`src/rtl/controlador_sram_pkg.sv`:
```
// Shared types and sizes for the SRAM controller: FSM encoding and bus widths.
package controlador_sram_pkg;

    localparam int unsigned BEATS  = 4;
    localparam int unsigned DQ_W   = 16;
    localparam int unsigned WORD_W = 64;
    localparam int unsigned DIR_W  = 18;
    localparam int unsigned ADDR_W = DIR_W + 2;

    typedef enum logic [2:0] {
        IDLE,
        WR_SETUP,
        WR_PULSE,
        WR_HOLD,
        RD_ADDR,
        RD_WAIT,
        DONE
    } estado_t;

endpackage

```
`src/rtl/controlador_sram_if.sv`:
```
// Request/response handshake plus the external SRAM pins, grouped as one bus.
interface controlador_sram_if;
    import controlador_sram_pkg::*;

    logic                leer;
    logic                escribir;
    logic [DIR_W-1:0]    direccion_memoria;
    logic [WORD_W-1:0]   datos_por_escribir;
    logic                operacion_completada;
    logic [WORD_W-1:0]   datos_leidos;
    logic                ocupado;

    logic [ADDR_W-1:0]   sram_addr;
    logic [DQ_W-1:0]     sram_dq_o;
    logic [DQ_W-1:0]     sram_dq_i;
    logic                sram_dq_oe;
    logic                sram_ce_n;
    logic                sram_oe_n;
    logic                sram_we_n;
    logic                sram_lb_n;
    logic                sram_ub_n;

    modport master (
        output leer, escribir, direccion_memoria, datos_por_escribir, sram_dq_i,
        input  operacion_completada, datos_leidos, ocupado,
        input  sram_addr, sram_dq_o, sram_dq_oe,
        input  sram_ce_n, sram_oe_n, sram_we_n, sram_lb_n, sram_ub_n
    );

    modport slave (
        input  leer, escribir, direccion_memoria, datos_por_escribir, sram_dq_i,
        output operacion_completada, datos_leidos, ocupado,
        output sram_addr, sram_dq_o, sram_dq_oe,
        output sram_ce_n, sram_oe_n, sram_we_n, sram_lb_n, sram_ub_n
    );

endinterface

```
`src/rtl/controlador_sram.sv`:
```
// Serialises 64-bit read/write requests into four 16-bit asynchronous SRAM accesses.
module controlador_sram
    import controlador_sram_pkg::*;
#(
    parameter int unsigned WE_CYCLES = 2,
    parameter int unsigned RD_CYCLES = 2
) (
    input  logic               clk,
    input  logic               reset,
    controlador_sram_if.slave  bus
);

    localparam int unsigned MAX_CYC = (WE_CYCLES > RD_CYCLES) ? WE_CYCLES : RD_CYCLES;
    localparam int unsigned CNT_W   = $clog2(MAX_CYC) + 1;
    localparam logic [CNT_W-1:0] WE_LAST = CNT_W'(WE_CYCLES - 1);
    localparam logic [CNT_W-1:0] RD_LAST = CNT_W'(RD_CYCLES - 1);

    estado_t             state_q, state_d;
    logic [1:0]          beat_q, beat_d;
    logic [CNT_W-1:0]    cnt_q, cnt_d;
    logic [DIR_W-1:0]    addr_q, addr_d;
    logic [WORD_W-1:0]   data_q, data_d;
    logic [WORD_W-1:0]   rd_buf_q;
    logic                capture;

    always_comb begin
        state_d = state_q;
        beat_d  = beat_q;
        cnt_d   = cnt_q;
        addr_d  = addr_q;
        data_d  = data_q;
        capture = 1'b0;
        case (state_q)
            IDLE: begin
                if (bus.escribir) begin
                    state_d = WR_SETUP;
                    addr_d  = bus.direccion_memoria;
                    data_d  = bus.datos_por_escribir;
                    beat_d  = 2'd0;
                end else if (bus.leer) begin
                    state_d = RD_ADDR;
                    addr_d  = bus.direccion_memoria;
                    beat_d  = 2'd0;
                end
            end
            WR_SETUP: begin
                state_d = WR_PULSE;
                cnt_d   = '0;
            end
            WR_PULSE: begin
                if (cnt_q == WE_LAST) state_d = WR_HOLD;
                else                  cnt_d   = cnt_q + 1'b1;
            end
            WR_HOLD: begin
                if (beat_q == 2'd3) begin
                    state_d = DONE;
                end else begin
                    state_d = WR_SETUP;
                    beat_d  = beat_q + 2'd1;
                end
            end
            RD_ADDR: begin
                state_d = RD_WAIT;
                cnt_d   = '0;
            end
            RD_WAIT: begin
                if (cnt_q == RD_LAST) begin
                    capture = 1'b1;
                    if (beat_q == 2'd3) begin
                        state_d = DONE;
                    end else begin
                        state_d = RD_ADDR;
                        beat_d  = beat_q + 2'd1;
                    end
                end else begin
                    cnt_d = cnt_q + 1'b1;
                end
            end
            DONE:    state_d = IDLE;
            default: state_d = IDLE;
        endcase
    end

    // Pins are registered from the next-state view so they line up with state_q.
    always_ff @(posedge clk or negedge reset) begin
        if (!reset) begin
            state_q                  <= IDLE;
            beat_q                   <= '0;
            cnt_q                    <= '0;
            addr_q                   <= '0;
            data_q                   <= '0;
            rd_buf_q                 <= '0;
            bus.sram_addr            <= '0;
            bus.sram_dq_o            <= '0;
            bus.sram_dq_oe           <= 1'b0;
            bus.sram_ce_n            <= 1'b1;
            bus.sram_oe_n            <= 1'b1;
            bus.sram_we_n            <= 1'b1;
            bus.sram_lb_n            <= 1'b1;
            bus.sram_ub_n            <= 1'b1;
            bus.operacion_completada <= 1'b0;
            bus.ocupado              <= 1'b0;
            bus.datos_leidos         <= '0;
        end else begin
            state_q                  <= state_d;
            beat_q                   <= beat_d;
            cnt_q                    <= cnt_d;
            addr_q                   <= addr_d;
            data_q                   <= data_d;
            bus.sram_addr            <= {addr_d, beat_d};
            bus.sram_dq_o            <= data_d[{beat_d, 4'b0000} +: DQ_W];
            bus.sram_dq_oe           <= state_d inside {WR_SETUP, WR_PULSE, WR_HOLD};
            bus.sram_we_n            <= (state_d != WR_PULSE);
            bus.sram_oe_n            <= !(state_d inside {RD_ADDR, RD_WAIT});
            bus.sram_ce_n            <= (state_d == IDLE);
            bus.sram_lb_n            <= (state_d == IDLE);
            bus.sram_ub_n            <= (state_d == IDLE);
            bus.operacion_completada <= (state_d == DONE);
            bus.ocupado              <= (state_d != IDLE);
            if (capture) begin
                rd_buf_q[{beat_q, 4'b0000} +: DQ_W] <= bus.sram_dq_i;
                if (beat_q == 2'd3)
                    bus.datos_leidos <= {bus.sram_dq_i, rd_buf_q[47:0]};
            end
        end
    end

endmodule

```
`src/flat_wrapper.sv`:
```
// flat-port wrapper written by rule: the top's interface ports become plain ports
module controlador_sram_flat import controlador_sram_pkg::*;
#(
    parameter int unsigned WE_CYCLES = 2,
    parameter int unsigned RD_CYCLES = 2
)
  (clk, reset, bus_leer, bus_escribir, bus_direccion_memoria, bus_datos_por_escribir, bus_sram_dq_i, bus_operacion_completada, bus_datos_leidos, bus_ocupado, bus_sram_addr, bus_sram_dq_o, bus_sram_dq_oe, bus_sram_ce_n, bus_sram_oe_n, bus_sram_we_n, bus_sram_lb_n, bus_sram_ub_n);
  controlador_sram_if bus_i ();
  input  logic clk;
  input  logic reset;
  input wire logic [$bits(bus_i.leer)-1:0] bus_leer;
  input wire logic [$bits(bus_i.escribir)-1:0] bus_escribir;
  input wire logic [$bits(bus_i.direccion_memoria)-1:0] bus_direccion_memoria;
  input wire logic [$bits(bus_i.datos_por_escribir)-1:0] bus_datos_por_escribir;
  input wire logic [$bits(bus_i.sram_dq_i)-1:0] bus_sram_dq_i;
  output wire logic [$bits(bus_i.operacion_completada)-1:0] bus_operacion_completada;
  output wire logic [$bits(bus_i.datos_leidos)-1:0] bus_datos_leidos;
  output wire logic [$bits(bus_i.ocupado)-1:0] bus_ocupado;
  output wire logic [$bits(bus_i.sram_addr)-1:0] bus_sram_addr;
  output wire logic [$bits(bus_i.sram_dq_o)-1:0] bus_sram_dq_o;
  output wire logic [$bits(bus_i.sram_dq_oe)-1:0] bus_sram_dq_oe;
  output wire logic [$bits(bus_i.sram_ce_n)-1:0] bus_sram_ce_n;
  output wire logic [$bits(bus_i.sram_oe_n)-1:0] bus_sram_oe_n;
  output wire logic [$bits(bus_i.sram_we_n)-1:0] bus_sram_we_n;
  output wire logic [$bits(bus_i.sram_lb_n)-1:0] bus_sram_lb_n;
  output wire logic [$bits(bus_i.sram_ub_n)-1:0] bus_sram_ub_n;
  assign bus_i.leer = bus_leer;
  assign bus_i.escribir = bus_escribir;
  assign bus_i.direccion_memoria = bus_direccion_memoria;
  assign bus_i.datos_por_escribir = bus_datos_por_escribir;
  assign bus_i.sram_dq_i = bus_sram_dq_i;
  assign bus_operacion_completada = bus_i.operacion_completada;
  assign bus_datos_leidos = bus_i.datos_leidos;
  assign bus_ocupado = bus_i.ocupado;
  assign bus_sram_addr = bus_i.sram_addr;
  assign bus_sram_dq_o = bus_i.sram_dq_o;
  assign bus_sram_dq_oe = bus_i.sram_dq_oe;
  assign bus_sram_ce_n = bus_i.sram_ce_n;
  assign bus_sram_oe_n = bus_i.sram_oe_n;
  assign bus_sram_we_n = bus_i.sram_we_n;
  assign bus_sram_lb_n = bus_i.sram_lb_n;
  assign bus_sram_ub_n = bus_i.sram_ub_n;
  controlador_sram #(.WE_CYCLES(WE_CYCLES), .RD_CYCLES(RD_CYCLES)) u_core (.clk(clk), .reset(reset), .bus(bus_i));
endmodule
```
`config.mk`:
```
export PLATFORM = asap7
export DESIGN_NAME = controlador_sram_flat
export DESIGN_NICKNAME = d
export VERILOG_FILES = /design/src/rtl/controlador_sram_pkg.sv /design/src/rtl/controlador_sram_if.sv /design/src/rtl/controlador_sram.sv /design/src/flat_wrapper.sv
export SDC_FILE = /design/constraint.sdc
export NUM_CORES = 1
export LEC_CHECK = 0
export BUFFER_PORTS_ARGS = -buffer_cell BUFx2_ASAP7_75t_R
export CAP_MARGIN = 20
export CORE_MARGIN = 1
export CORE_UTILIZATION = 60
export CORNER = WC
export CTS_BUF_LIST = BUFx8_ASAP7_75t_R
export CTS_CLUSTER_SIZE = 14
export DETAILED_ROUTE_END_ITERATION = 12
export PLACE_DENSITY = 0.86
export SETUP_SLACK_MARGIN = 30.0
export SYNTH_ARGS = -nofsm -noshare
export SYNTH_HDL_FRONTEND = slang
export SYNTH_SLANG_ARGS = --single-unit
```
`constraint.sdc`:
```
# times in ps, capacitances in fF
create_clock -name clk -period 1305 [get_ports clk]
set_clock_uncertainty 5 [all_clocks]
set_input_delay 130.5 -clock clk [delete_from_list [all_inputs] [get_ports clk]]
set_output_delay 130.5 -clock clk [all_outputs]
set_load 2 [all_outputs]
```
`asap7_excerpts/config.mk`:
```
# From asap7/config.mk (excerpt)
# The design's config.mk overrides what is set with ?=.
export DONT_USE_CELLS          = *x1p*_ASAP7* *xp*_ASAP7*
export DONT_USE_CELLS          += SDF* ICG*
export IO_PLACER_H             ?= M4
export IO_PLACER_V             ?= M5
export PLACE_DENSITY ?= 0.60
export MIN_ROUTING_LAYER       ?= M2
export MIN_CLK_ROUTING_LAYER   ?= M4
export MAX_ROUTING_LAYER       ?= M7
```
`asap7_excerpts/tech.lef`:
```
# From asap7/lef/asap7_tech_1x_201209.lef (excerpt)
LAYER M2
  TYPE ROUTING ;
  DIRECTION HORIZONTAL ;
  WIDTH 0.018 ;
  PITCH 0.045 0.036 ;
END M2
LAYER M3
  TYPE ROUTING ;
  DIRECTION VERTICAL ;
  PITCH 0.036 ;
  WIDTH 0.018 ;
END M3
LAYER M4
  TYPE ROUTING ;
  DIRECTION HORIZONTAL ;
  PITCH 0.048 ;
  WIDTH 0.024 ;
END M4
LAYER M5
  TYPE ROUTING ;
  DIRECTION VERTICAL ;
  PITCH 0.048 ;
  WIDTH 0.024 ;
END M5
LAYER M6
  TYPE ROUTING ;
  DIRECTION HORIZONTAL ;
  PITCH 0.064 ;
  WIDTH 0.032 ;
END M6
LAYER M7
  TYPE ROUTING ;
  DIRECTION VERTICAL ;
  PITCH 0.064 ;
  WIDTH 0.032 ;
  TYPE ROUTING ;
  DIRECTION VERTICAL ;
END M7
# From asap7/lef/asap7sc7p5t_28_R_1x_220121a.lef (excerpt)
SITE asap7sc7p5t
  CLASS CORE ;
  SIZE 0.054 BY 0.270 ;
END asap7sc7p5t
```
`asap7_excerpts/setRC.tcl`:
```
# From asap7/setRC.tcl (excerpt)
# kohm/um and fF/um, for estimates until the routed wires are extracted.
set_layer_rc -layer M2 -resistance 4.62311E-02 -capacitance 1.84542E-01
set_layer_rc -layer M3 -resistance 3.63251E-02 -capacitance 1.53955E-01
set_layer_rc -layer M4 -resistance 2.03083E-02 -capacitance 1.89434E-01
set_layer_rc -layer M5 -resistance 1.93005E-02 -capacitance 1.71593E-01
set_layer_rc -layer M6 -resistance 1.18619E-02 -capacitance 1.76146E-01
set_layer_rc -layer M7 -resistance 1.25311E-02 -capacitance 1.47030E-01
set_wire_rc -signal -resistance 3.23151E-02 -capacitance 1.73323E-01
set_wire_rc -clock -resistance 5.13971E-02 -capacitance 1.44549E-01
```
`asap7_excerpts/cells.lib`:
```
/* Parts of the Liberty data used for synthesis and timing (excerpt, values as in the source). It
   holds, for a selection of cell families, the type with the most total area after synthesis of run
   1. It also covers part of the worst setup path after layout of run 1. Some of that path's arcs
   have their delay table, in full. Further tables are examples, with their first few index points
   only. All files have the units and conditions of the first. Everything else is left out. */
/* asap7/lib/NLDM/asap7sc7p5t_AO_RVT_SS_nldm_211120.lib.gz */
library (asap7sc7p5t_AO_RVT_SS_nldm_211120) {
  delay_model : table_lookup;
  capacitive_load_unit (1,ff);
  leakage_power_unit : "1pW";
  time_unit : "1ps";
  voltage_unit : "1V";
  input_threshold_pct_fall : 50;
  input_threshold_pct_rise : 50;
  nom_temperature : 100;
  nom_voltage : 0.63;
  output_threshold_pct_fall : 50;
  output_threshold_pct_rise : 50;
  slew_lower_threshold_pct_fall : 10;
  slew_lower_threshold_pct_rise : 10;
  slew_upper_threshold_pct_fall : 90;
  slew_upper_threshold_pct_rise : 90;
  operating_conditions (PVT_0P63V_100C) {
    process : 1;
    temperature : 100;
    voltage : 0.63;
  }
  cell (AO21x1_ASAP7_75t_R) {
    area : 0.08748;
    leakage_power () {
      value : 1595.57;
    }
    pin (Y) {
      direction : output;
      function : "(A1 * A2) + (B)";
      max_capacitance : 46.08;
    }
    pin (A1) {
      direction : input;
      capacitance : 0.514506;
    }
    pin (A2) {
      direction : input;
      capacitance : 0.528252;
    }
    pin (B) {
      direction : input;
      capacitance : 0.529141;
    }
  }
}
/* asap7/lib/NLDM/asap7sc7p5t_INVBUF_RVT_SS_nldm_220122.lib.gz */
library (asap7sc7p5t_INVBUF_RVT_SS_nldm_211120) {
  lu_table_template (delay_template_7x7_x1) {
    variable_1 : input_net_transition;
    variable_2 : total_output_net_capacitance;
  }
  cell (BUFx2_ASAP7_75t_R) {
    area : 0.0729;
    leakage_power () {
      value : 1885.9;
    }
    pin (Y) {
      direction : output;
      function : "A";
      max_capacitance : 92.16;
    }
    pin (A) {
      direction : input;
      capacitance : 0.5065;
    }
  }
  cell (BUFx3_ASAP7_75t_R) {
    area : 0.08748;
    pin (Y) {
      direction : output;
      function : "A";
      max_capacitance : 92.16;
      timing () {
        related_pin : "A";
        timing_sense : positive_unate;
        timing_type : combinational;
        cell_rise (delay_template_7x7_x1) {
          index_1 ("5, 10, 20, 40, 80, 160, 320");
          index_2 ("1.44, 2.88, 5.76, 11.52, 23.04, 46.08, 92.16");
          values ( \
            "21.6123, 25.3873, 32.0785, 44.7256, 69.5331, 118.873, 217.384", \
            "23.3848, 27.1437, 33.8478, 46.5008, 71.3093, 120.657, 219.173", \
            "27.1431, 30.8771, 37.5719, 50.2205, 75.0318, 124.384, 222.905", \
            "33.8486, 37.6256, 44.2903, 56.9299, 81.7746, 131.14, 229.669", \
            "43.5504, 47.4832, 54.324, 67.0602, 91.8163, 141.166, 239.709", \
            "57.0291, 61.3566, 68.4197, 81.1013, 105.991, 155.123, 253.688", \
            "75.1665, 80.082, 87.7301, 100.672, 125.284, 174.562, 273.628" \
          );
        }
      }
    }
    pin (A) {
      direction : input;
      capacitance : 0.587707;
    }
  }
}
/* asap7/lib/NLDM/asap7sc7p5t_SEQ_RVT_SS_nldm_220123.lib */
library (asap7sc7p5t_SEQ_RVT_SS_nldm_220123) {
  power_lut_template (passive_power_template_7x1) {
    variable_1 : input_transition_time;
  }
  cell (DFFASRHQNx1_ASAP7_75t_R) {
    area : 0.37908;
    leakage_power () {
      value : 4004.39;
    }
    pin (QN) {
      direction : output;
      function : "IQN";
      max_capacitance : 46.08;
    }
    pin (CLK) {
      direction : input;
      capacitance : 0.433982;
      internal_power () {
        when : "(!D * !RESETN * !SETN * !QN)";
        rise_power (passive_power_template_7x1) {
          index_1 ("5, 10, 20");
          values ( \
            "0.212268, 0.210696, 0.208206" \
          );
        }
      }
    }
    pin (D) {
      direction : input;
      capacitance : 0.527811;
    }
    pin (RESETN) {
      direction : input;
      capacitance : 0.704025;
    }
    pin (SETN) {
      direction : input;
      capacitance : 1.02641;
    }
    ff (IQN,IQNN) {
      clear : "!SETN";
      clocked_on : "CLK";
      next_state : "!D";
      preset : "!RESETN";
    }
  }
}
/* asap7/lib/NLDM/asap7sc7p5t_SIMPLE_RVT_SS_nldm_211120.lib.gz */
library (asap7sc7p5t_SIMPLE_RVT_SS_nldm_211120) {
  lu_table_template (delay_template_7x7_x1) {
    variable_1 : input_net_transition;
    variable_2 : total_output_net_capacitance;
  }
  cell (AND5x2_ASAP7_75t_R) {
    area : 0.2916;
    pin (Y) {
      direction : output;
      function : "(A * B * C * D * E)";
      max_capacitance : 368.64;
      timing () {
        related_pin : "A";
        timing_sense : positive_unate;
        timing_type : combinational;
        cell_fall (delay_template_7x7_x1) {
          index_1 ("5, 10, 20, 40, 80, 160, 320");
          index_2 ("5.76, 11.52, 23.04, 46.08, 92.16, 184.32, 368.64");
          values ( \
            "42.407, 56.9095, 85.0096, 140.862, 252.441, 475.391, 921.37", \
            "44.1284, 58.6142, 86.7164, 142.589, 254.104, 477.102, 923.076", \
            "47.7608, 62.2873, 90.3625, 146.273, 257.906, 480.779, 926.736", \
            "54.7461, 69.2878, 97.4212, 153.264, 264.842, 487.793, 933.767", \
            "67.0873, 81.738, 109.736, 165.098, 276.668, 499.625, 945.59", \
            "83.3282, 98.429, 126.744, 182.459, 293.879, 516.888, 962.754", \
            "104.641, 120.844, 149.529, 205.699, 317.371, 540.194, 986.133" \
          );
        }
      }
    }
    pin (A) {
      direction : input;
      capacitance : 0.930814;
    }
    pin (B) {
      direction : input;
      capacitance : 0.885103;
    }
    pin (C) {
      direction : input;
      capacitance : 0.912315;
    }
    pin (D) {
      direction : input;
      capacitance : 0.881985;
    }
    pin (E) {
      direction : input;
      capacitance : 0.86807;
    }
  }
  cell (NAND2x1_ASAP7_75t_R) {
    area : 0.08748;
    leakage_power () {
      value : 1019.9;
    }
    pin (Y) {
      direction : output;
      function : "(!A) + (!B)";
      max_capacitance : 46.08;
    }
    pin (A) {
      direction : input;
      capacitance : 0.924899;
    }
    pin (B) {
      direction : input;
      capacitance : 0.924444;
    }
  }
}
```
### After elaboration in Yosys (flattened, before gate mapping)

Cells that the tools add are included.
Widths: inputs -> output; s select.

* add/sub/neg operators: 3
* $mul: 0
* divide/modulo/power cells: 0
* magnitude comparators: 0
* equality and inequality tests: 15
* shift-type cells: 3
* multiplexer cells: 22
* bitwise operators: 0
* reductions and logical operators: 11

Operators by type and width (number)
* $mux 64: 2
* $bwmux 64: 1
* $shift 16x8->64 const A: 1
* $shiftx 16x8->64: 1
* $shiftx 64x7->16: 1
* $mux 18: 3
* $pmux 3 s6: 1
* $eq 3x3->1 const B: 5
* $mux 3: 5
* $eq 3x2->1 const B: 4
* $mux 2: 6
* $neg 6->8: 1
* $eq 3x1->1 const B: 2
* $logic_not 3->1: 2
* $pmux 2 s3: 1
* $reduce_bool 3->1: 2
* $add 2x1->2 const B: 2
* $pmux 2 s2: 1
* $reduce_and 2->1: 2
* $reduce_bool 2->1: 2
* $reduce_or 2->1: 2
* $ne 3x2->1 const B: 1
* $eq 2x1->1 const B: 1
* $eq 2x2->1 const B: 1
* other kinds (3): 4

* flip-flop bits (word level): 259
* latch bits: 0
* memory bits (writable): 0
* ROM bits: 0
* bits of input ports: 102
* memories kept: 0

### Logic depth before layout (Yosys ltp)

Gate-level depths: netlist of run 1.

* depth after elaboration: 7
* gate-level depth with buffers: 10

### Worst setup path after synthesis of run 1

OpenSTA, ideal clock, no wires.

* path kind: flip-flop to flip-flop
* start: register u_core.state_q[1]
* end: register, netlist name u_core.bus.sram_dq_o[0]
* setup time: 37.6 ps
* data arrival time: 426.6 ps
* required time: 1262.4 ps
* setup slack: 835.8 ps
* stages on the path, launching flop included: 11
* period minus slack after synthesis: 469.2 ps
* path through: DFFASRHQNx1 > BUFx6f > AND3x4 > BUFx6f > NAND2x2 > AOI221x1 > BUFx6f > INVx4 > BUFx4f > NAND2x1 > AOI22x1

* longest elaborated chain between the ends: 3
* elaborated cells between the ends (all ways): 6

RTL lines
* start: declaration: RTL line controlador_sram.sv:18 `estado_t state_q, state_d;`
* start signal: assignment: RTL line controlador_sram.sv:105 `state_q <= state_d;`
* $eq 3x3->1 (tied with other cells): RTL line controlador_sram.sv:33 `case (state_q)`
* $pmux 2 s3 / $mux 64 (equally long branches): RTL line controlador_sram.sv:33
* $shiftx 64x7->16 *: RTL line controlador_sram.sv:111 `bus.sram_dq_o <= data_d[{beat_d, 4'b0000} +: DQ_W];`

Every way passes the cells marked *; elsewhere a longest branch is shown, timed or not.
A chain may end at the register's enable or synchronous reset.

### Worst setup path after layout of run 1

* start: register u_core.state_q[2]
* end: register, netlist name u_core.bus.datos_leidos[53]

* longest elaborated chain between the ends: 3

RTL lines (RTL line)
* $eq 3x3->1: controlador_sram.sv:33
* $mux 1: controlador_sram.sv:33
* $reduce_and 2->1 (no line)

Every way passes these cells.

### The excerpt's cells in the synthesized netlist of run 1

Instances and area
* DFFASRHQNx1: number 223, area 84.535 um^2
* NAND2x1: number 100, area 8.748 um^2
* AO21x1: number 91, area 7.961 um^2
* BUFx2: number 109, area 7.946 um^2
* BUFx3: number 12, area 1.050 um^2
* AND5x2: number 1, area 0.292 um^2
* other types (25): number 490, area 42.195 um^2
* total: number 1026, area 152.726 um^2

### Slew, load and delay along the final worst setup path of run 1

With extracted wires. A load is pins plus wire; the timer also models wire resistance, so a delay can differ from the table's value at that load.

* path kind: flip-flop to flip-flop
* clock arrival at the launching flip-flop: 114.9 ps

Arcs
* DFFASRHQNx1: timing arc CLK to QN, edge in and out rise to rise, wire delay to the input 0.0 ps, input slew 20.9 ps, fanout 12, output load 8.99 fF, cell delay 146.6 ps, arrival at the output 261.5 ps
* INVx1: timing arc A to Y, edge in and out rise to fall, wire delay to the input 1.0 ps, input slew 150.1 ps, fanout 8, output load 6.20 fF, cell delay 84.2 ps, arrival at the output 346.7 ps
* AND5x2: timing arc A to Y, edge in and out fall to fall, wire delay to the input 0.3 ps, input slew 96.2 ps, fanout 24, output load 16.01 fF, cell delay 92.9 ps, arrival at the output 439.8 ps
* NAND2x1: timing arc B to Y, edge in and out fall to rise, wire delay to the input 6.0 ps, input slew 98.1 ps, fanout 14, output load 11.56 fF, cell delay 116.2 ps, arrival at the output 562.1 ps
* BUFx3: timing arc A to Y, edge in and out rise to rise, wire delay to the input 1.1 ps, input slew 201.8 ps, fanout 51, output load 49.59 fF, cell delay 154.4 ps, arrival at the output 717.6 ps
* OA21x2: timing arc A2 to Y, edge in and out rise to rise, wire delay to the input 23.5 ps, input slew 273.7 ps, fanout 1, output load 0.92 fF, cell delay 74.6 ps, arrival at the output 815.7 ps

* data arrival time: 815.8 ps
* required time: 1384.5 ps
* setup slack: 568.8 ps

==> results.md, run 1 <==
- Buffers on Ports: 209
- Share of layout cells above drive strength 1: about a quarter
- Vias per inst: roughly 6.6
- Starting Density: 61.4%
- Slowest stage delay, CP: roughly 150 ps
- Switching power: ~0.00025 W
- Vias: about 9,900
- Final hold vios: 0
- Total CTS buffers: 27
- Peak Freq: 1360 MHz
- Buf/Inv on CP: 2
- Fin util: slightly above 70%
- CTS tree: built
- Sequential Power Share: 39.3%
- RSZ-0062 raised after global routing: no
- Synth cell types: 31
- Crit path from: u_core.state_q[2]
- M2 Routed Length: about 900 um
- Commonest cells after routing, fill and taps aside: DFFASRHQNx1 (223), TIEHIx1 (223), BUFx2 (213), INVx1 (146), NAND2x1 (100)
- Clock tree sinks: around 220
- # nets final: approximately 1,500
- R2R Path End: u_core.bus.datos_leidos[53]
- Htree depth: 1
- Synth top area share: between 50% and 60%
- Core area: 249 um2
- Synth Cell Area: 153 um2
- CTS root buf: BUFx8
- Diodes inserted: 0
- Die area: around 320 um2
- Total grt overflow: 0
- VDD IR max: around 1400 uV
- Area leader, netlist: DFFASRHQNx1
- M3 WL post-DR: 1500 um
- Gate power share: between 40 and 50%
- Post-CTS sizing: 0
- Total power: 0.000704 W
- R2R cell count: 5
- Crit path to: u_core.bus.datos_leidos[53]
- Clock power frac: approximately 17%
- Lkg Pwr: ~1700 nW
- Net Sw Frac: 35.5%
- Post-route ant nets: 0
- Die width: approximately 18 um
- Syn Area/Cell: approximately 0.15 um2
- Crit Path Class: flip-flop to flip-flop
- PD cells: roughly 4000 nW/um2
- Drt first pass iters: 4
- R2r setup slk: roughly 570 ps
- R2R Path Start: u_core.state_q[2]
- Final Max Slew Viols: 0
- Post-route DRC: 0
- WL M4: 410 um
- Top Ports: 210
- Setup violators final: 0
- Worst slew pin tran: about 280 ps
- Crit. path cell count: 5
- Worst hold margin: 27.0 ps
- Crit start category: flip-flop
- Data arrival, critical path: 816 ps
- Post-Route WL: 2950 um
- Skew-Pair Late Insertion Delay: about 120 ps
- First-pass GRT wire length: approximately 4700 um
- Row cnt: 58
- Synth warn: 1
- Placer Congestion: 0.539
- TNS Setup: 0 ps
- Die H: roughly 18 um
- Area Growth Syn to Fin: 16.6%
- Clock Path Buffers: 3
- Crit end category: flip-flop
- Final non-filler cell total: 1,500
- HP Class: primary input to async pin
- Largest net degree at the start of global routing: between 90 and 100
- Critical path's slowest cell: BUFx3
- Max-cap violation count: 0
- Post-layout min period: approximately 740 ps
- Synth Instances: about 1,000
- CP required: 1385 ps
- Reg clk slew, reported paths: approximately 21 ps
- Synth Register Bits: approximately 220
- Drt initial violations: around 270
- Setup Buffers After CTS: 0
- All-Layer GR Usage: 11.0%
- Internal power: ~0.00045 W
- Register area share after synthesis: a little under three fifths
- Worst slew margin: approximately 14%
- Post-detail-place hpwl: between 2000 and 2500 um
- Outcome: complete, no violations
- Top cells by area, synth: DFFASRHQNx1 (55%), NAND2x1 (5.7%), AO21x1 (5.2%)
- Number of hold buffers added after CTS: 0
- Crit-path cells: INVx1, AND5x2, NAND2x1, BUFx3, OA21x2
- Routed WL per cell: approximately 2.0 um
- Placed Cells: roughly 1,500
- Cell family contributing the most delay on the critical path: buffers and inverters
- Number of global-route vias before repair: between 9,000 and 10,000
- Final Cycle Share: between 50 and 60%
- CP Max Fanout: between 50 and 60
-- cell type report --
cell class	instances	area, um2
clock buffer	33	5.77
clock inverter	14	0.642
fill	1228	70.6
inverter	135	5.96
multi-input combinational	537	51.8
sequential	223	84.5
tap	116	3.38
tie	223	9.75
timing repair buffer	219	16.2
-- power groups by stage --
stage	Combinational, W	Clock [W]	Sequential (W)
after floorplan	0.000289	0	0.000271
after global placement	0.000300	0	0.000278
after detailed placement	0.000304	0	0.000279
after CTS	0.000306	0.000122	0.000276
after global routing	0.000322	0.000128	0.000280
final	0.000306	0.000122	0.000276
-- logic make-up (layout without fill, tap and decap cells) --
kind of cell,after synthesis,count (layout),synth area share (%)
simple gates,287,287,16.8
buf+inv,265,401,10.7
compound gates,248,248,17.0
flops,223,223,55.4
fa+ha+maj,1,1,0.0859
other cells,1,223,0.0286
xor+xnor,1,1,0.105
-- registers in the layout (all words and copies together) (netlist names) --
signal and count:
u_core.rd_buf_q 48, u_core.state_q 3, u_core.bus.sram_we_n 1, u_core.bus.sram_dq_oe 1
u_core.bus.operacion_completada 1, u_core.bus.sram_ce_n 1, u_core.bus.ocupado 1, u_core.cnt_q 2
u_core.bus.sram_dq_o 16, u_core.bus.sram_oe_n 1, u_core.bus.datos_leidos 64, u_core.data_q 64
u_core.bus.sram_addr 20
-- cell usage after synthesis, drive strengths merged --
master     count
OR4            2
AO21          91
BUF          130
OR3            5
AND2          18
OR2           17
AND4           2
NOR2          53
AOI21         65
OA21          68
NAND2        102
AOI221         1
MAJ            1
INV          135
AOI22         16
AND5           1
OA211          4
XOR2           1
DFFASRHQN    223
OA33           2
AO221          1
TIEHI          1
AND3          87
-- routing by layer --
layer / track usage, % / part of all wire, % / vias up
M7: 0 / 0 / -
M6: 0 / 0 / 0
M5: 3.13 / 4.8 / 2
M4: 3.36 / 14 / 160
M3: 22.9 / 51 / 813
M2: 24.7 / 31 / 5287
M1: - / - / 3667
-- worst reg2reg max path: stages, from the launching register on --
cell         delay, ps
DFFASRHQNx1        147
INVx1               85
AND5x2              93
NAND2x1            122
BUFx3              155
OA21x2              98
-- per-stage QoR --
step / setup slack [ps] / instance area (um2)
global route: 541 / 178
CTS: 580 / 178
floorplan: 836 / 162
detailed placement: 584 / 172
global placement: 595 / 172
finish: 569 / 178
-- worst min-delay path by stage --
stage                           startpoint                     endpoint  slack (ps)  depth (start not counted)
3_3_place_gp   u_core.bus.datos_leidos[33]  u_core.bus.datos_leidos[33]          78                          1
2_1_floorplan  u_core.bus.datos_leidos[26]  u_core.bus.datos_leidos[26]          76                          1
6_report                             reset     u_core.bus.sram_addr[16]          27                          1
4_1_cts                              reset     u_core.bus.sram_addr[16]          37                          1
5_1_grt                              reset     u_core.bus.sram_addr[19]          21                          1
3_5_place_dp   u_core.bus.datos_leidos[33]  u_core.bus.datos_leidos[33]          79                          1
No activity file was read; power rests on OpenSTA's default activity.
==> run 2, diff against run 1 <==
--- a/config.mk
+++ b/config.mk
@@ -5,15 +5,16 @@
 export SDC_FILE = /design/constraint.sdc
 export NUM_CORES = 1
 export LEC_CHECK = 0
+export ABC_AREA = 1
 export BUFFER_PORTS_ARGS = -buffer_cell BUFx2_ASAP7_75t_R
 export CAP_MARGIN = 20
 export CORE_MARGIN = 1
-export CORE_UTILIZATION = 60
+export CORE_UTILIZATION = 53
 export CORNER = WC
 export CTS_BUF_LIST = BUFx8_ASAP7_75t_R
 export CTS_CLUSTER_SIZE = 14
 export DETAILED_ROUTE_END_ITERATION = 12
-export PLACE_DENSITY = 0.86
+export PLACE_DENSITY = 0.8
 export SETUP_SLACK_MARGIN = 30.0
 export SYNTH_ARGS = -nofsm -noshare
 export SYNTH_HDL_FRONTEND = slang
==> constraint.sdc (replaced) <==
# times in ps, capacitances in fF
create_clock -name clk -period 600 [get_ports clk]
set_clock_uncertainty 5 [all_clocks]
set_input_delay 60 -clock clk [delete_from_list [all_inputs] [get_ports clk]]
set_output_delay 60 -clock clk [all_outputs]
set_load 2 [all_outputs]
==> results.md, run 2 <==
- Placer Congestion: 0.553 (+2.5%)
- Total grt overflow: 0 (unchanged)
- Largest net degree at the start of global routing: 64 (-33%)
- Post-route ant nets: 0 (unchanged)
- Worst slew pin tran: 195 ps (-80.3 ps)
- Final Cycle Share: 91.9% (+36 points)
- Crit end category: flip-flop
- Clock tree sinks: 223 (unchanged)
- Worst slew margin: 39.0% (+25 points)
- Synth Instances: 1,038 (+1.2%)
- CP Max Fanout: 14 (-73%)
- Setup violators final: 0 (unchanged)
- Internal power: 0.000995 W (+120%)
- Die area: 371 um2 (+15%)
- Drt first pass iters: 4 (unchanged)
- Vias: 11,300 (+14%)
- Die H: 19.3 um (+7.3%)
- Cell family contributing the most delay on the critical path: compound AO/OA/AOI/OAI gates
- Most common library cells after synthesis: DFFASRHQNx1 (223), INVx1 (180), AO21x1 (116)
- Buf/Inv on CP: 2 (unchanged)
- Final hold vios: 0 (unchanged)
- Compound-Gate Fraction of Synth Area: 17.8% (+0.83 points)
- Synth Cell Area: 158 um2 (+3.5%)
- Top-count cell post-synth: DFFASRHQNx1
- Routed WL per cell: 1.99 um (+1.1%)
- CTS tree: built
- TNS Setup: 0 ps (unchanged)
- Largest family of logic cells by synthesized area: simple AND/OR/NAND/NOR gates
- Htree depth: 1 (unchanged)
- Synth Register Bits: 223 (unchanged)
- Critical path's slowest cell: DFFASRHQNx1
- # nets final: 1,727 (+18%)
- Commonest non-fill, non-tap cell in the layout: BUFx2
- Data arrival, critical path: 633 ps (-183 ps)
- Area Growth Syn to Fin: 27.5%
- Lkg Pwr: 1880 nW (+9.0%)
- Commonest cells after routing, fill and taps aside: BUFx2 (376), DFFASRHQNx1 (223), TIEHIx1 (223), INVx1 (185), AO21x1 (116)
- Outcome: complete, no violations
- Drt initial violations: 335 (+26%)
- Post-route DRC: 0 (unchanged)
- HP Class: primary input to flip-flop
- Core area: 293 um2 (+18%)
- Clock power frac: 17.9% (+0.6 points)
- All-Layer GR Usage: 11.5% (+0.56 points)
- Crit-path cells: INVx3, NAND3x2, NOR2x2, AO21x1, OAI21x1, BUFx5, OAI21x1, NAND2x2
- Biggest regs: u_core.bus.datos_leidos: 64 flops, u_core.data_q: 64 flops, u_core.rd_buf_q: 48 flops
- Top FF cell, synth: DFFASRHQNx1
- Area leader, netlist: DFFASRHQNx1
- Sequential Power Share: 36.7% (-2.6 points)
- Synth cell types: 29 (-6.5%)
- Synth top area share: 53.5% (-1.9 points)
- Vias per inst: 6.42 (-3.0%)
- Post-layout min period: 552 ps (-185 ps)
- Syn Area/Cell: 0.152 um2 (+2.3%)
- Adder-Cell Fraction of Synth Area: 0% (-0.086 points)
- Clock Path Buffers: 3 (unchanged)
- Skew-Pair Late Insertion Delay: 119 ps (+4 ps)
- Top cells by area, synth: DFFASRHQNx1 (53%), OAI21x1 (7.5%), AO21x1 (6.4%)
- Peak Freq: 1810 MHz (+33%)
- M3 WL post-DR: 1800 um (+20%)
- Buffers on Ports: 209 (unchanged)
- Crit Path Class: flip-flop to flip-flop
- VDD IR max: 3170 uV (+120%)
- CP required: 681 ps (-703 ps)
- Post-Route WL: 3510 um (+19%)
- First-pass GRT wire length: 5470 um (+16%)
- Die width: 19.3 um (+7.3%)
- CTS root buf: BUFx8
- Crit start category: flip-flop
- Net Sw Frac: 37.8% (+2.3 points)
- CP most frequent cell: OAI21x1
- WL M4: 454 um (+11%)
- Fillers: 1,364 (+11%)
- Max-cap violation count: 0 (unchanged)
- Row cnt: 63 (+8.6%)
- Total power: 0.00160 W (+130%)
- Final Max Slew Viols: 0 (unchanged)
- Share of layout cells above drive strength 1: 30.5% (+3.8 points)
- Reg clk slew, reported paths: 23 ps (+2 ps)
- RSZ-0062 raised after global routing: no
- PD cells: 7950 nW/um2 (+100%)
- Diodes inserted: 0 (unchanged)
- Total CTS buffers: 28 (+3.7%)
- Slowest stage delay, CP: 130 ps (-24 ps)
- Post-synthesis xor/xnor area fraction: 0% (-0.11 points)
- Simple-gate share of the synthesized area: 18.6% (+1.8 points)
- Number of global-route vias before repair: 10,500 (+12%)
- Synth warn: 1 (unchanged)
- Post-detail-place hpwl: 2430 um (+17%)
- Starting Density: 53.9% (-7.5 points)
- Top Ports: 210 (unchanged)
- FFs w/ async S/R, synth: 100% (unchanged)
- M2 Routed Length: 1130 um (+25%)
- Register area share after synthesis: 53.5% (-1.9 points)
- Gate power share: 45.3% (+1.9 points)
- Switching power: 0.000606 W (+140%)
-- run 2: changes by cell type after synthesis, moves of 33 or more --
cell	delta
OAI21x1	+101
BUFx2	-81
AND3x1	-48
INVx1	+47
OA21x2	-46
NOR2x1	+37
NOR3x1	+33
-- run 2: cells by family (layout without fill, tap and decap cells) --
family          count (synthesis)  count (layout)
compound gates                273             273
simple gates                  286             286
buf+inv                       255             635
other cells                     1             223
flops                         223             223
-- run 2: area by class of cell --
class	instances	area, um2	share of cell area [%]
Clock buffer	38	6.65	3.30
Clock inverter	7	0.321	0.159
Inverter	190	8.54	4.24
Multi-Input combinational cell	559	57.5	28.5
Sequential cell	223	84.5	42.0
Tap cell	126	3.67	1.82
Tie cell	223	9.75	4.84
Timing Repair Buffer	400	30.6	15.2
-- run 2: final timing paths --
path | startpoint | end | slack (ps) | cells after the start
max | u_core.state_q[0] | u_core.bus.sram_dq_o[6] | 48 | 8
max reg2reg | u_core.state_q[0] | u_core.bus.sram_dq_o[6] | 48 | 8
min in group asynchronous | reset | u_core.bus.sram_we_n | 45 | 5
min reg2reg | u_core.data_q[27] | u_core.data_q[27] | 93 | 3
min | bus_datos_por_escribir[35] | u_core.data_q[35] | 2 | 4
max in group asynchronous | reset | u_core.bus.sram_addr[8] | 465 | 5
-- run 2: worst min-delay path, delay by kind of cell --
family                 cells  cell delay (ps)
AO/OA/AOI/OAI              1               24
buffers and inverters      3               65
-- run 2: timing repair --
action / in CTS / in global routing
setup buffers: 0 / 1
setup endpoints to repair: 0 / 3
hold endpoints to repair: 195 / 4
hold buffers: 156 / 4
-- run 2: power by group through the flow --
| stage | Sequential (W) | Combinational (W) | Clock (W) |
|---|---|---|---|
| 4_1_cts | 0.000589 | 0.000720 | 0.000287 |
| 5_1_grt | 0.000595 | 0.000764 | 0.000300 |
| 6_report | 0.000589 | 0.000726 | 0.000287 |
| 3_5_place_dp | 0.000594 | 0.000704 | 0 |
| 3_3_place_gp | 0.000593 | 0.000694 | 0 |
| 2_1_floorplan | 0.000584 | 0.000615 | 0 |
-- run 2: per-layer routing --
layer  part of all wire (%)  vias up  track usage [%]
M6                        0        0                0
M2                       32     6192             26.4
M4                       13      142             3.17
M5                      3.6        0             2.47
M7                        0        -                0
M3                       51      829             24.4
M1                        -     4175                -
-- run 2: through the flow --
step	hold WS [ps]	util (%)	instance area, um2	setup slack (ps)	cells
3_3_place_gp	77.3	62.3	183	62.1	1560
2_1_floorplan	12.2	-	168	116	1260
4_1_cts	0.204	68.6	201	46.6	1761
6_report	2.33	68.8	202	48.3	1766
5_1_grt	0.799	68.8	202	32.3	1766
3_5_place_dp	76.7	62.3	183	56.2	1560
==> run 3, diff against run 2 <==
==> constraint.sdc (replaced) <==
# times in ps, capacitances in fF
create_clock -name clk -period 600 [get_ports clk]
set_clock_uncertainty 5 [all_clocks]
set_input_delay 120 -clock clk [delete_from_list [all_inputs] [get_ports clk]]
set_output_delay 120 -clock clk [all_outputs]
set_load 2 [all_outputs]
==> results.md, run 3 (same netlist as run 2, synthesis figures left out) <==
- Commonest cells after routing, fill and taps aside: DFFASRHQNx1 (223), TIEHIx1 (223), BUFx2 (218), INVx1 (188), AO21x1 (116)
- Starting Density: 53.9% (unchanged)
- Vias per inst: 6.45 (+0.53%)
- CTS tree: built
- Lkg Pwr: 1720 nW (-8.5%)
- Data arrival, critical path: 608 ps (-25 ps)
- Crit start category: flip-flop
- Htree depth: 1 (unchanged)
- CP required: 677 ps (-4 ps)
- Vias: 10,400 (-8.3%)
- RSZ-0062 raised after global routing: no
- Crit Path Class: flip-flop to flip-flop
- Outcome: complete, no violations
- Worst slew margin: 36.0% (-3.0 points)
- Worst slew pin tran: 205 ps (+9.58 ps)
- Die width: 19.3 um (unchanged)
- Post-route DRC: 0 (unchanged)
- Total power: 0.00156 W (-2.4%)
- Post-layout min period: 531 ps (-21.0 ps)
- First-pass GRT wire length: 4990 um (-8.8%)
- Total grt overflow: 0 (unchanged)
- Biggest regs: u_core.bus.datos_leidos: 64 flops, u_core.data_q: 64 flops, u_core.rd_buf_q: 48 flops
- Diodes inserted: 0 (unchanged)
- Number of hold buffers added after CTS: 0 (-100%)
- Reg clk slew, reported paths: 22 ps (about the same)
- Row cnt: 63 (unchanged)
- Routed WL per cell: 1.97 um (-1.1%)
- Placer Congestion: 0.555 (+0.34%)
- R2r setup slk: 69 ps (+21 ps)
- HP Class: primary input to async pin
- CTS root buf: BUFx8
- Fillers: 1,484 (+8.8%)
- Post-detail-place hpwl: 2410 um (-0.91%)
- Max-cap violation count: 0 (unchanged)
- Die area: 371 um2 (unchanged)
- Setup violators final: 0 (unchanged)
- Number of global-route vias before repair: 9,668 (-8.0%)
- Buffers on Ports: 209 (unchanged)
- Largest net degree at the start of global routing: 88 (+38%)
- All-Layer GR Usage: 10.5% (-1.0 points)
- Final Max Slew Viols: 0 (unchanged)
- PD cells: 8250 nW/um2 (+3.7%)
- Final hold vios: 0 (unchanged)
- # nets final: 1,570 (-9.1%)
- Share of layout cells above drive strength 1: 23.1% (-7.5 points)
- Post-Route WL: 3170 um (-9.8%)
- Clock tree sinks: 223 (unchanged)
- Die H: 19.3 um (unchanged)
- Area Growth Syn to Fin: 20.0%
- Worst hold margin: 18.9 ps (+16.6 ps)
- Top Ports: 210 (unchanged)
- VDD IR max: 3070 uV (-3.2%)
- Drt initial violations: 286 (-15%)
- Crit end category: flip-flop
- Final Cycle Share: 88.5% (-3.5 points)
- TNS Setup: 0 ps (unchanged)
- Core area: 293 um2 (unchanged)
- Placed Cells: 1,564 (+0.26%)
- Skew-Pair Late Insertion Delay: 118 ps (about the same)
- Total CTS buffers: 27 (-3.6%)
- Final non-filler cell total: 1,611 (-8.8%)
- Post-route ant nets: 0 (unchanged)
- Clock Path Buffers: 3 (unchanged)
- Peak Freq: 1880 MHz (+3.9%)
- Drt first pass iters: 3 (-1)
- CP Max Fanout: 20 (+6)
==> run 3: power by group <==
part           switching [W]  internal, W  leakage (nW)  total, W
registers          0.0000692     0.000516           554  0.000586
clock network       0.000117     0.000153           118  0.000270
logic               0.000407     0.000300          1050  0.000708
==> run 3: final timing paths <==
| path | cells past startpoint | startpoint | endpoint |
|---|---|---|---|
| setup / recovery | 9 | u_core.state_q[1] | u_core.bus.sram_dq_o[10] |
| hold / removal | 1 | reset | u_core.data_q[43] |
| setup reg to reg | 9 | u_core.state_q[1] | u_core.bus.sram_dq_o[10] |
| hold reg to reg | 3 | u_core.data_q[21] | u_core.data_q[21] |
| max in group asynchronous | 2 | reset | u_core.rd_buf_q[14] |
| min in group clk | 3 | bus_datos_por_escribir[61] | u_core.data_q[61] |
==> run 3: area by class of cell <==
class | count | area, um2 | area share (%)
repair buffers | 244 | 19.1 | 10.1
clock buffers | 34 | 5.95 | 3.14
multi-input cells | 559 | 57.5 | 30.3
inverters | 190 | 8.54 | 4.50
clock inverters | 12 | 0.598 | 0.315
flip-flops and latches | 223 | 84.5 | 44.6
tie cells | 223 | 9.75 | 5.14
well taps | 126 | 3.67 | 1.94
==> run 3: layer usage <==
| layer | track usage, % | up-vias | routed length (um) |
|---|---|---|---|
| M7 | 0 | - | 0 |
| M6 | 0 | 0 | 0 |
| M5 | 2.86 | 0 | 146 |
| M4 | 3.30 | 148 | 420 |
| M3 | 21.3 | 727 | 1550 |
| M2 | 24.3 | 5660 | 1050 |
| M1 | - | 3863 | - |
==> run 3: critical path, stage by stage, from the launching register on <==
cell and delay [ps]:
DFFASRHQNx1 130, NAND3x2 64, INVx1 32, NAND2x1 26, BUFx6f 47, BUFx3 68, OAI21x1 34, AOI21x1 32
OAI21x1 25, NAND2x2 24
==> run 3: repair_timing <==
action	CTS	global route
endpoints found under the setup margin	0	10
gates resized for setup	0	1
setup buffers	0	1
==> run 3: through the flow <==
step                      utilization, %  setup WS, ps  instance area [um2]
after floorplan                        -           116                  168
after global placement              62.4          62.6                  183
after detailed placement            62.4          52.6                  183
after CTS                           64.7          46.5                  189
after global routing                64.7          49.5                  190
final                               64.7          69.3                  190
